## config.mk

```make
export PLATFORM = ihp-sg13g2
export DESIGN_NAME = data_mem_arbiter
export DESIGN_NICKNAME = d
export VERILOG_FILES = /design/src/rtl/data_mem_arbiter.sv
export SDC_FILE = /design/constraint.sdc
export NUM_CORES = 1
export LEC_CHECK = 0
export BUFFER_PORTS_ARGS = -buffer_cell sg13g2_buf_2
export CAP_MARGIN = 10
export CORE_MARGIN = 20
export CORE_UTILIZATION = 40
export CTS_BUF_LIST = sg13g2_buf_4
export DETAILED_ROUTE_END_ITERATION = 6
export GPL_TIMING_DRIVEN = 0
export PLACE_DENSITY = 0.73
export SYNTH_ARGS = -nofsm -noshare
export SYNTH_HDL_FRONTEND = slang
export SYNTH_SLANG_ARGS = --single-unit
```

## constraint.sdc

```tcl
create_clock -name clk -period 1.5 [get_ports clk]
set_input_delay 0 -clock clk [delete_from_list [all_inputs] [get_ports clk]]
set_output_delay 0 -clock clk [all_outputs]
set_load 0.05 [all_outputs]
```

## src/rtl/data_mem_arbiter.sv

```systemverilog
// Two-port round-robin arbiter/sequencer in front of a synchronous word-addressed data memory.
// Each accepted request runs IDLE -> ACCESS -> RESP, so at most one transaction every three cycles.
module data_mem_arbiter #(
  parameter int XLEN       = 32,
  parameter int TAM        = 16,
  parameter int ADDRESSLEN = 32
) (
  input  logic                  clk,
  input  logic                  rst,
  input  logic                  p0_req,
  output logic                  p0_ready,
  input  logic                  p0_we,
  input  logic [ADDRESSLEN-1:0] p0_addr,
  input  logic [XLEN-1:0]       p0_wdata,
  output logic                  p0_rsp_valid,
  input  logic                  p1_req,
  output logic                  p1_ready,
  input  logic                  p1_we,
  input  logic [ADDRESSLEN-1:0] p1_addr,
  input  logic [XLEN-1:0]       p1_wdata,
  output logic                  p1_rsp_valid,
  output logic                  rsp_err,
  output logic [XLEN-1:0]       rsp_rdata,
  output logic [ADDRESSLEN-1:0] mem_address,
  output logic [XLEN-1:0]       mem_data,
  output logic                  mem_iWrite,
  input  logic [XLEN-1:0]       mem_out
);
  typedef enum logic [1:0] {IDLE, ACCESS, RESP} state_t;

  localparam logic [ADDRESSLEN-3:0] WORDS = (ADDRESSLEN-2)'(TAM);

  state_t                state;
  logic                  last_grant, owner_q, we_q, err_q;
  logic [ADDRESSLEN-1:0] addr_q;
  logic [XLEN-1:0]       wdata_q;

  logic                  gnt0, gnt1, sel_we, sel_err, in_resp;
  logic [ADDRESSLEN-1:0] sel_addr;
  logic [XLEN-1:0]       sel_wdata;

  // On contention the port that did not win last time gets the grant.
  assign gnt0 = (state == IDLE) && !rst && p0_req && (!p1_req || last_grant);
  assign gnt1 = (state == IDLE) && !rst && p1_req && (!p0_req || !last_grant);

  assign p0_ready  = gnt0;
  assign p1_ready  = gnt1;

  assign sel_we    = gnt1 ? p1_we    : p0_we;
  assign sel_addr  = gnt1 ? p1_addr  : p0_addr;
  assign sel_wdata = gnt1 ? p1_wdata : p0_wdata;
  assign sel_err   = (sel_addr[1:0] != 2'b00) || (sel_addr[ADDRESSLEN-1:2] >= WORDS);

  always_ff @(posedge clk) begin
    if (rst) begin
      state      <= IDLE;
      last_grant <= 1'b1;
      owner_q    <= 1'b0;
      we_q       <= 1'b0;
      err_q      <= 1'b0;
      addr_q     <= '0;
      wdata_q    <= '0;
    end else begin
      case (state)
        IDLE: if (gnt0 || gnt1) begin
          owner_q    <= gnt1;
          last_grant <= gnt1;
          we_q       <= sel_we;
          addr_q     <= sel_addr;
          wdata_q    <= sel_wdata;
          err_q      <= sel_err;
          state      <= ACCESS;
        end
        ACCESS:  state <= RESP;
        RESP:    state <= IDLE;
        default: state <= IDLE;
      endcase
    end
  end

  // Address stays on the bus through RESP so mem_out keeps showing the accessed word.
  assign mem_address  = addr_q;
  assign mem_data     = wdata_q;
  assign mem_iWrite   = (state == ACCESS) && we_q && !err_q && !rst;

  assign in_resp      = (state == RESP) && !rst;
  assign p0_rsp_valid = in_resp && !owner_q;
  assign p1_rsp_valid = in_resp && owner_q;
  assign rsp_err      = in_resp && err_q;
  assign rsp_rdata    = (in_resp && !we_q && !err_q) ? mem_out : '0;
endmodule

```

==> results of run 1 <==
[cell usage after synthesis]
library cell,instances,share of area (%)
buf_4,8,1.6
a21o_1,2,0.35
or2_1,1,0.12
nor3_2,2,0.45
mux2_1,65,16
nand4_1,2,0.30
tiehi,1,0.099
nor2_1,136,13
and3_1,2,0.35
inv_1,3,0.22
buf_8,6,1.9
dfrbpq_1,70,47
nand2b_1,2,0.25
inv_4,1,0.15
buf_1,8,0.79
nor3_1,70,8.7
nor4_1,12,1.8
nand2_1,2,0.20
nand3_1,5,0.62
buf_2,11,1.4
and2_1,32,4.0
inv_2,1,0.099
a221oi_1,1,0.20
a21oi_1,1,0.12
[per-layer routing]
layer | track usage (%) | wire length, um | up-vias | part of all wire (%)
Metal2 | 30.2 | 14600 | 2234 | 57
Metal3 | 14.9 | 10100 | 176 | 39
Metal4 | 0.648 | 1160 | 0 | 4.5
Metal1 | - | - | 2443 | -
Metal5 | 0 | 0 | - | 0
[worst max-delay path: cells and delay by family]
kind / cells / cell delay, ns
simple gates: 4 / 0.38
buf+inv: 8 / 1.16
[sequential cells by signal, summed over array words and instances, names as in the netlist]
signal and flops:
owner_q 1, state 2, err_q 1, mem_address 32, we_q 1, mem_data 32
last_grant 1
[how the worst min path moves through the flow]
stage | endpoint | slack (ns) | cells past startpoint
CTS | mem_data[3]$_SDFFE_PP0P_ | 0.002 | 4
global placement | state[1]$_SDFFE_PP0P_ | 0.15 | 2
finish | mem_address[23]$_SDFFE_PP0P_ | 0.02 | 4
global route | mem_data[10]$_SDFFE_PP0P_ | 0.001 | 4
floorplan | mem_address[15]$_SDFFE_PP0P_ | 0.12 | 2
detailed placement | state[1]$_SDFFE_PP0P_ | 0.15 | 2
[power groups by stage]
stage	sequential (mW)	combinational [mW]	clock [mW]
6_report	2.78	1.21	0.894
5_1_grt	2.79	1.29	0.993
4_1_cts	2.78	1.18	0.916
3_5_place_dp	2.81	1.03	0
3_3_place_gp	2.80	0.996	0
2_1_floorplan	3.03	0.404	0
[cell families after synthesis]
group	share of synthesized area (%)
mux	16.1
buf+inv	6.14
other cells	0.0991
flops	46.8
simple gates	30.2
compound gates	0.669
[cell type report]
| class | count | area, um^2 |
|---|---|---|
| fill | 860 | 5490 |
| timing repair buffer | 391 | 4220 |
| multi-input combinational | 335 | 3440 |
| sequential | 70 | 3430 |
| tie | 70 | 508 |
| buffer | 33 | 415 |
| clock buffer | 17 | 247 |
| clock inverter | 10 | 54.4 |
| inverter | 5 | 34.5 |
[timing repair]
item,CTS,global route
setup buffers,0,2
pin swaps,0,4
hold endpoints to repair,52,7
endpoints found under the setup margin,26,59
resized for setup,11,8
cloned,0,0
hold buffers,85,7
==> reports/results.txt, run 1 <==
Status -> complete, but fails checks
Failing checks -> fanout limit
Req. time, crit path -> 1.64 ns
Placed inst area -> 0.0105 mm^2
CP startpoint -> rst
Number of I/O port buffers -> 266
Sequential area share after synthesis -> 46.8%
Crit path time final -> 1.40 ns
Layout area overhead -> 68.6%
Worst slew pin tran -> 0.252 ns
Commonest non-fill, non-tap cell in the layout -> buf_2
Net Sw Frac -> 23.8%
Diodes inserted -> 0
Final hold viol count -> 0
Total Wirelength -> 25.9 mm
Core Region -> 0.0178 mm^2
CP Class -> in2reg
Clock latency on the worst-skew pair -> 0.28 ns
Root Buffer -> buf_4
Net Sw Power -> 1.16 mW
RSZ-0062 raised after global routing -> no
CTS max path bufs -> 2
NumNets Final -> 1089
Setup TNS -> 0 ns
Global-route wire length before repair -> 37.0 mm
# placed instances -> 809
Post-synthesis cell type count -> 24
Final Util -> 69.2%
Synthesis Warnings -> 1
Flop-to-flop setup slack -> 0.1 ns
Worst Hold Class -> in2reg
Dpl hpwl -> 20.1 mm
DR vias -> 4853
Crit Path Max Fanout -> 8
Max_cap viols -> 0
Pins over their fanout limit -> 1
Largest net degree at the start of global routing -> 17
DP Worst Slack -> -0.125 ns
Total power draw -> 4.89 mW
Share of cells above drive strength 1 -> 34.7%
Initial Utilization -> 41.0%
Remaining DRCs -> 0
Worst vdd ir -> 5.46 mV
Combinational power share -> 24.9%
PwrDens -> 396 mW/mm^2
Overall die height -> 175 um
GRT Total Usage -> 10.9%
Synthesized area -> 0.00732 mm^2
TritonCTS clock tree -> built
Total internal power -> 3.72 mW
Hold WS -> 0.0181 ns
Share of power burned in registers -> 56.9%
Fin area -> 0.0124 mm^2
Cell chain of the critical path -> dlygate4sd3_1 -> buf_8 -> nor3_2 -> nand3_1 -> buf_2 -> inv_4 -> buf_8 -> buf_2 -> buf_4 -> buf_1 -> nor2_1 -> nor3_1
Final worst-path setup slack -> 0.0989 ns
Cells on worst reg2reg path -> 10
Slew HR -> 89.9%
Total grt overflow -> 0
Leakage -> 448 nW
Crit share post-route -> 93.4%
Most frequent cells in the layout -> 280 x buf_2, 136 x nor2_1, 92 x dlygate4sd3_1
Crit path DAT -> 1.54 ns
Setup violations, final -> 0
Crit start category -> input port
Largest stage delay, worst path -> 0.39 ns
Vias per cell -> 5.21
Mapped Cells -> 444
Crit-path slowest cell -> dlygate4sd3_1
Number of well taps -> 0
Finished Layout Cells -> 931
Boundary Pins -> 268
Peak Freq -> 0.714 GHz
Syn_area_per_cell -> 16.5 um^2
Reg clk slew, reported paths -> 0.05 ns
Clock skew -> 0.00441 ns
Routability cong. -> 0.620
DRT Pass-1 Iters -> 4
Rows -> 35
Final ANT Viol Nets -> 0
Die width -> 175 um
Flops & latches, synth -> 70
H-tree depth -> 4
Die ar. -> 0.0307 mm^2
Iter 0 DRT Violations -> 248
Vias in the first global route -> 4839
Clock net sink count -> 70
Hold path start -> p0_addr[23]
Setup crit end -> mem_data[27]$_SDFFE_PP0P_
DR WL/cell -> 27.8 um
CTS Buf Count -> 17
Max-slew violation count -> 0
Clock network power share -> 18.3%
Start of the worst register-to-register path -> state[0]$_SDFFE_PP0P_
RR Endpoint -> mem_data[27]$_SDFFE_PP0P_
Initial antenna violation count -> 0
Crit end category -> flip-flop
Note: power is estimated with default switching activity, not from simulation.
==> run 2, diff against run 1 <==
Settings changed: CORE_UTILIZATION 40 to 47, PLACE_DENSITY 0.73 to 0.84.
Clock period 1.5 ns to 1.45 ns, I/O delays scaled along.
==> run 2 against run 1 <==
Net effect: the flow still finishes with violations (fanout limit); sequential power rose by 4%; non-clock buffer count decreased by 19; sequential cell count did not move; power is 2.9% higher; core utilization up 11 points; hold slack lost 0.0083 ns; design area down 2.8%; register-to-register slack got worse by 0.02 ns.
==> reports/results.txt, run 2 (synthesis results as in run 1) <==
CTS max path bufs -> 2 (unchanged)
Total internal power -> 3.82 mW (+2.5%)
Peak Freq -> 0.722 GHz
Cells on worst reg2reg path -> 9 (-1)
Total grt overflow -> 0 (unchanged)
Die ar. -> 0.0272 mm^2 (-12%)
Iter 0 DRT Violations -> 285 (+15%)
CTS Buf Count -> 17 (unchanged)
Routability cong. -> 0.601 (-3.1%)
Reg area -> 0.00343 mm^2 (unchanged)
Area occupied by multi-input gates -> 0.00345 mm^2 (+0.21%)
Worst slew pin tran -> 0.242 ns (-0.0104 ns)
Crit end category -> flip-flop
Max_cap viols -> 0 (unchanged)
Reg clk slew, reported paths -> 0.04 ns (about the same)
Die width -> 165 um (-6.0%)
Crit path time final -> 1.38 ns
Max-slew violation count -> 0 (unchanged)
Slew HR -> 90.4% (+0.42 points)
CP Class -> in2reg
Vias in the first global route -> 4784 (-1.1%)
DP Worst Slack -> -0.197 ns (-0.0722 ns)
PwrDens -> 419 mW/mm^2 (+5.9%)
RSZ-0062 raised after global routing -> no
Share of power burned in registers -> 57.2% (+0.3 points)
Final ANT Viol Nets -> 0 (unchanged)
Crit start category -> input port
DR WL/cell -> 28.7 um (+3.2%)
Clock latency on the worst-skew pair -> 0.28 ns (about the same)
Req. time, crit path -> 1.61 ns (-0.03 ns)
Worst vdd ir -> 5.26 mV (-3.8%)
Dpl hpwl -> 20.3 mm (+1.0%)
GRT Total Usage -> 12.4% (+1.5 points)
Placed inst area -> 0.0105 mm^2 (unchanged)
Failing checks -> fanout limit
Leakage -> 294 nW (-34%)
Worst Hold Path Cells -> 4 (unchanged)
Status -> complete, but fails checks
Number of well taps -> 0 (unchanged)
Vias per cell -> 5.33 (+2.3%)
Commonest non-fill, non-tap cell in the layout -> buf_2
Fin area -> 0.0120 mm^2 (-2.8%)
Overall die height -> 165 um (-6.0%)
Initial Utilization -> 48.7% (+7.7 points)
DRT Pass-1 Iters -> 4 (unchanged)
Largest net degree at the start of global routing -> 17 (unchanged)
Final hold viol count -> 0 (unchanged)
NumNets Final -> 1070 (-1.7%)
H-tree depth -> 4 (unchanged)
Core Region -> 0.0150 mm^2 (-16%)
Most frequent cells in the layout -> 283 x buf_2, 135 x nor2_1, 70 x nor3_1, 70 x tiehi
Number of I/O port buffers -> 266 (unchanged)
Global-route wire length before repair -> 36.6 mm (-1.2%)
Total Wirelength -> 26.1 mm (+1.1%)
Rows -> 32 (-8.6%)
TritonCTS clock tree -> built
Initial antenna violation count -> 0 (unchanged)
Worst Hold Class -> in2reg
Boundary Pins -> 268 (unchanged)
Clock net sink count -> 70 (unchanged)
Remaining DRCs -> 0 (unchanged)
Diodes inserted -> 0 (unchanged)
Fillers -> 619 (-28%)
Clock network power share -> 18.4% (about the same)
Share of cells above drive strength 1 -> 35.9% (+1.2 points)
Crit Path Max Fanout -> 8 (unchanged)
Setup violations, final -> 0 (unchanged)
Layout area overhead -> 63.9%
Net Sw Power -> 1.21 mW (+4.0%)
Combinational power share -> 24.5% (-0.4 points)
Clock skew -> 0.00672 ns (+0.00231 ns)
Net Sw Frac -> 24.1% (+0.26 points)
Crit path DAT -> 1.55 ns (about the same)
DR vias -> 4864 (+0.23%)
Final worst-path setup slack -> 0.0657 ns (-0.0332 ns)
Crit share post-route -> 95.5%
Root Buffer -> buf_4
Pins over their fanout limit -> 1 (unchanged)
run 2: cell count changes in the layout (fill, tap and decap cells not counted):
cell | before | now
nor2_2 | 0 | 1
buf_1 | 32 | 35
nor2_1 | 136 | 135
buf_2 | 280 | 283
nand2_1 | 2 | 1
buf_4 | 29 | 28
nand2_2 | 0 | 1
dlygate4sd3_1 | 92 | 68
run 2: critical path: stages:
cell	delay [ns]
dlygate4sd3_1	0.39
buf_8	0.10
nor3_2	0.12
nand3_1	0.09
buf_2	0.12
inv_4	0.06
buf_8	0.08
buf_4	0.09
nor2_1	0.04
nor3_1	0.08
dlygate4sd3_1	0.39
run 2: cell type report:
class / instances / share of cell area [%]
Buffer: 33 / 3.46
Clock buffer: 17 / 2.06
Clock inverter: 10 / 0.454
Inverter: 5 / 0.287
Multi-Input combinational cell: 335 / 28.7
Sequential cell: 70 / 28.6
Tie cell: 70 / 4.23
Timing Repair Buffer: 372 / 32.2
run 2: layer usage:
layer | share of wire (%) | track usage (%) | wire [um]
Metal5 | 0 | 0 | 0
Metal4 | 4.7 | 0.356 | 1230
Metal3 | 40 | 17.2 | 10500
Metal2 | 55 | 34.1 | 14400
run 2: per-stage QoR:
stage          utilization (%)  hold slack [ns]  std cells  total power [mW]  setup TNS, ns
3_3_place_gp              68.1            0.149        779              3.92              0
6_report                  79.8          0.00983        912              5.03              0
2_1_floorplan                -            0.123        513              3.55              0
4_1_cts                   78.9         0.000367        902              5.01              0
3_5_place_dp              69.5            0.151        809              3.98          -2.74
5_1_grt                   79.8         0.000208        912              5.19              0
run 2: power groups by stage:
stage / registers (mW) / clock network (mW) / logic [mW]
after global placement: 2.90 / 0 / 1.03
final: 2.88 / 0.923 / 1.23
after floorplan: 3.14 / 0 / 0.418
after global routing: 2.88 / 1.00 / 1.30
after detailed placement: 2.90 / 0 / 1.07
after CTS: 2.87 / 0.942 / 1.19
run 2: worst paths after layout:
check | slack [ns] | end | startpoint
worst min-delay path | 0.01 | mem_data[1]$_SDFFE_PP0P_ | p0_wdata[1]
worst max register to register | 0.08 | mem_data[2]$_SDFFE_PP0P_ | state[0]$_SDFFE_PP0P_
worst max-delay path | 0.07 | mem_data[2]$_SDFFE_PP0P_ | rst
worst min register to register | 0.31 | mem_address[9]$_SDFFE_PP0P_ | mem_address[9]$_SDFFE_PP0P_
run 2: what timing repair did:
action,in CTS,in global routing
setup buffers,0,7
gates resized for setup,11,11
endpoints found under the setup margin,26,64
pin swaps,0,4
endpoints found under the hold margin,50,3
hold buffers,66,3
==> run 3, diff against run 2 <==
Settings changed: GPL_TIMING_DRIVEN 0 to 1, RECOVER_POWER from default to 25.
==> run 3 against run 2 <==
Net effect: the run still ends with fanout limit unresolved; routed wire length decreased by 6.8%; worst setup slack improved by 0.0059 ns; core utilization decreased by 3.7 points; register-to-register slack improved by 0.04 ns; cell count decreased by 2.7%; sequential power about the same; hold slack improved by 0.0048 ns; die area unchanged; non-clock buffer count decreased by 25; design area decreased by 4.7%; global-route usage decreased by 0.59 points; largest power group unchanged.
==> reports/results.txt, run 3 (synthesis results as in run 1) <==
Status -> complete, but fails checks
Failing checks -> fanout limit
Setup TNS -> 0 ns (unchanged)
Layout area overhead -> 56.2%
Metal2 WL -> 13.2 mm (-8.6%)
TritonCTS clock tree -> built
CTS max path bufs -> 2 (unchanged)
CP Class -> reg2out
Final Util -> 76.1% (-3.7 points)
Clock network power share -> 18.4% (about the same)
Rows -> 32 (unchanged)
Final worst-path setup slack -> 0.0716 ns (+0.00590 ns)
Clock skew -> 0.00701 ns (+0.000286 ns)
Setup violations, final -> 0 (unchanged)
Reg clk slew, reported paths -> 0.04 ns (about the same)
Largest net degree at the start of global routing -> 17 (unchanged)
Share of power burned in registers -> 58.6% (+1.4 points)
Crit end category -> primary output
DR vias -> 4691 (-3.6%)
Combinational power share -> 23.1% (-1.4 points)
Finished Layout Cells -> 887 (-2.7%)
Largest stage delay, worst path -> 0.21 ns (-0.18 ns)
Hold Path Sink -> mem_data[16]$_SDFFE_PP0P_
Net Sw Power -> 1.16 mW (-3.7%)
Overall die height -> 165 um (unchanged)
Crit path max-delay family -> simple AND/OR/NAND/NOR gates
Number of well taps -> 0 (unchanged)
Worst Hold Class -> in2reg
Diodes inserted -> 0 (unchanged)
Slew HR -> 89.5% (-0.86 points)
Global-route wire length before repair -> 35.2 mm (-3.7%)
Start of the worst register-to-register path -> state[1]$_SDFFE_PP0P_
Req. time, crit path -> 1.45 ns (-0.16 ns)
Hold WS -> 0.0146 ns (+0.00476 ns)
Worst slew pin tran -> 0.263 ns (+0.0216 ns)
Fillers -> 637 (+2.9%)
Vias in the first global route -> 4716 (-1.4%)
H-tree depth -> 4 (unchanged)
Total internal power -> 3.74 mW (-2.0%)
Worst Hold Path Cells -> 4 (unchanged)
Crit path time final -> 1.38 ns (-0.00590 ns)
Total grt overflow -> 0 (unchanged)
Crit-path slowest cell -> dfrbpq_1
DR WL/cell -> 27.5 um (-4.2%)
Vias per cell -> 5.29 (-0.84%)
Die ar. -> 0.0272 mm^2 (unchanged)
CP Buf/Inv Count -> 3 (-4)
CP startpoint -> state[0]$_SDFFE_PP0P_
Worst vdd ir -> 7.97 mV (+52%)
Total Wirelength -> 24.4 mm (-6.8%)
Max_cap viols -> 0 (unchanged)
Iter 0 DRT Violations -> 250 (-12%)
Boundary Pins -> 268 (unchanged)
Number of I/O port buffers -> 267 (+0.38%)
Hold path start -> p0_wdata[16]
Crit share post-route -> 95.1% (-0.41 points)
Core Region -> 0.0150 mm^2 (unchanged)
Final ANT Viol Nets -> 0 (unchanged)
Share of cells above drive strength 1 -> 29.1% (-6.8 points)
Root Buffer -> buf_4
# placed instances -> 799 (-1.2%)
Reg area -> 0.00343 mm^2 (-0.11%)
NumNets Final -> 1045 (-2.3%)
Cells on worst reg2reg path -> 7 (-2)
Remaining DRCs -> 0 (unchanged)
Cell chain of the critical path -> nor2_1 -> nand2_2 -> nor3_2 -> buf_1 -> buf_2 -> and2_1 -> buf_2
Commonest non-fill, non-tap cell in the layout -> buf_2
Clock latency on the worst-skew pair -> 0.28 ns (about the same)
Metal4 WL -> 1.27 mm (+3.6%)
CTS Buf Count -> 17 (unchanged)
DRT Pass-1 Iters -> 4 (unchanged)
Dpl hpwl -> 19.3 mm (-4.7%)
GRT Total Usage -> 11.8% (-0.59 points)
Area occupied by multi-input gates -> 0.00344 mm^2 (-0.11%)
Die width -> 165 um (unchanged)
Peak Freq -> 0.725 GHz (+0.43%)
Max-slew violation count -> 0 (unchanged)
PwrDens -> 429 mW/mm^2 (+2.4%)
Clock net sink count -> 70 (unchanged)
Net Sw Frac -> 23.7% (-0.33 points)
Routed wl Metal3 -> 9.85 mm (-6.2%)
DP Worst Slack -> 0.165 ns (+0.362 ns)
Crit start category -> flip-flop
Instance count on the critical path -> 7 (-4)
Crit path DAT -> 1.38 ns (-0.17 ns)
Flop-to-flop setup slack -> 0.12 ns (+0.04 ns)
Routability cong. -> 0.601 (+0.12%)
Pins over their fanout limit -> 1 (unchanged)
Leakage -> 319 nW (+8.4%)
Initial antenna violation count -> 0 (unchanged)
Initial Utilization -> 48.7% (unchanged)
RR Endpoint -> mem_data[6]$_SDFFE_PP0P_
Crit Path Max Fanout -> 8 (unchanged)
Most frequent cells in the layout -> 233 x buf_2, 136 x nor2_1, 87 x buf_1
Final hold viol count -> 0 (unchanged)
Most frequent CP cell -> buf_2
## run 3: cell types whose count changed in the layout (fill, tap and decap cells not counted), sizes merged
cell	change
dlygate4sd3	-11
buf	-14
## run 3: final cells by class
type / instances / area share (%)
Tie cell: 70 / 4.44
Timing Repair Buffer: 380 / 32.6
Clock buffer: 17 / 2.16
Clock inverter: 10 / 0.476
Sequential cell: 70 / 30.0
Inverter: 5 / 0.301
Multi-Input combinational cell: 335 / 30.1
## run 3: per-layer routing
| metal | part of all wire [%] | global-route usage [%] |
|---|---|---|
| Metal2 | 54 | 31.9 |
| Metal5 | 0.20 | 0 |
| Metal3 | 40 | 16.5 |
| Metal4 | 5.2 | 0.914 |
## run 3: through the flow
stage,power (mW),area [um^2]
2_1_floorplan,3.55,7830
3_3_place_gp,3.91,10200
3_5_place_dp,3.94,10200
4_1_cts,4.93,11500
5_1_grt,5.08,11400
6_report,4.91,11400
## run 3: worst max path at each step
stage / end / slack [ns]
finish: rsp_rdata[9] / 0.07
global placement: mem_data[12]$_SDFFE_PP0P_ / 0.24
global route: rsp_rdata[9] / -0.01
detailed placement: mem_data[3]$_SDFFE_PP0P_ / 0.17
floorplan: mem_address[1]$_SDFFE_PP0P_ / 0.42
CTS: rsp_rdata[9] / 0.03
## run 3: power groups by stage
| stage | Sequential, mW | Clock, mW | Combinational, mW |
|---|---|---|---|
| 6_report | 2.87 | 0.901 | 1.13 |
| 5_1_grt | 2.88 | 0.993 | 1.21 |
| 4_1_cts | 2.87 | 0.930 | 1.13 |
| 3_5_place_dp | 2.91 | 0 | 1.03 |
| 3_3_place_gp | 2.90 | 0 | 1.01 |
| 2_1_floorplan | 3.14 | 0 | 0.418 |
## run 3: tightest hold or removal path, delay by kind of cell
kind	cells	cell delay, ns
multiplexers	1	0.11
buffers and inverters	1	0.06
AND/OR/NAND/NOR	2	0.09
## run 3: timing repair
| item | CTS | global route |
|---|---|---|
| hold buffers | 57 | 0 |
| resized for setup | 0 | 6 |
| endpoints found under the setup margin | 0 | 30 |
| hold endpoints to repair | 48 | 0 |
| setup buffers | 0 | 4 |
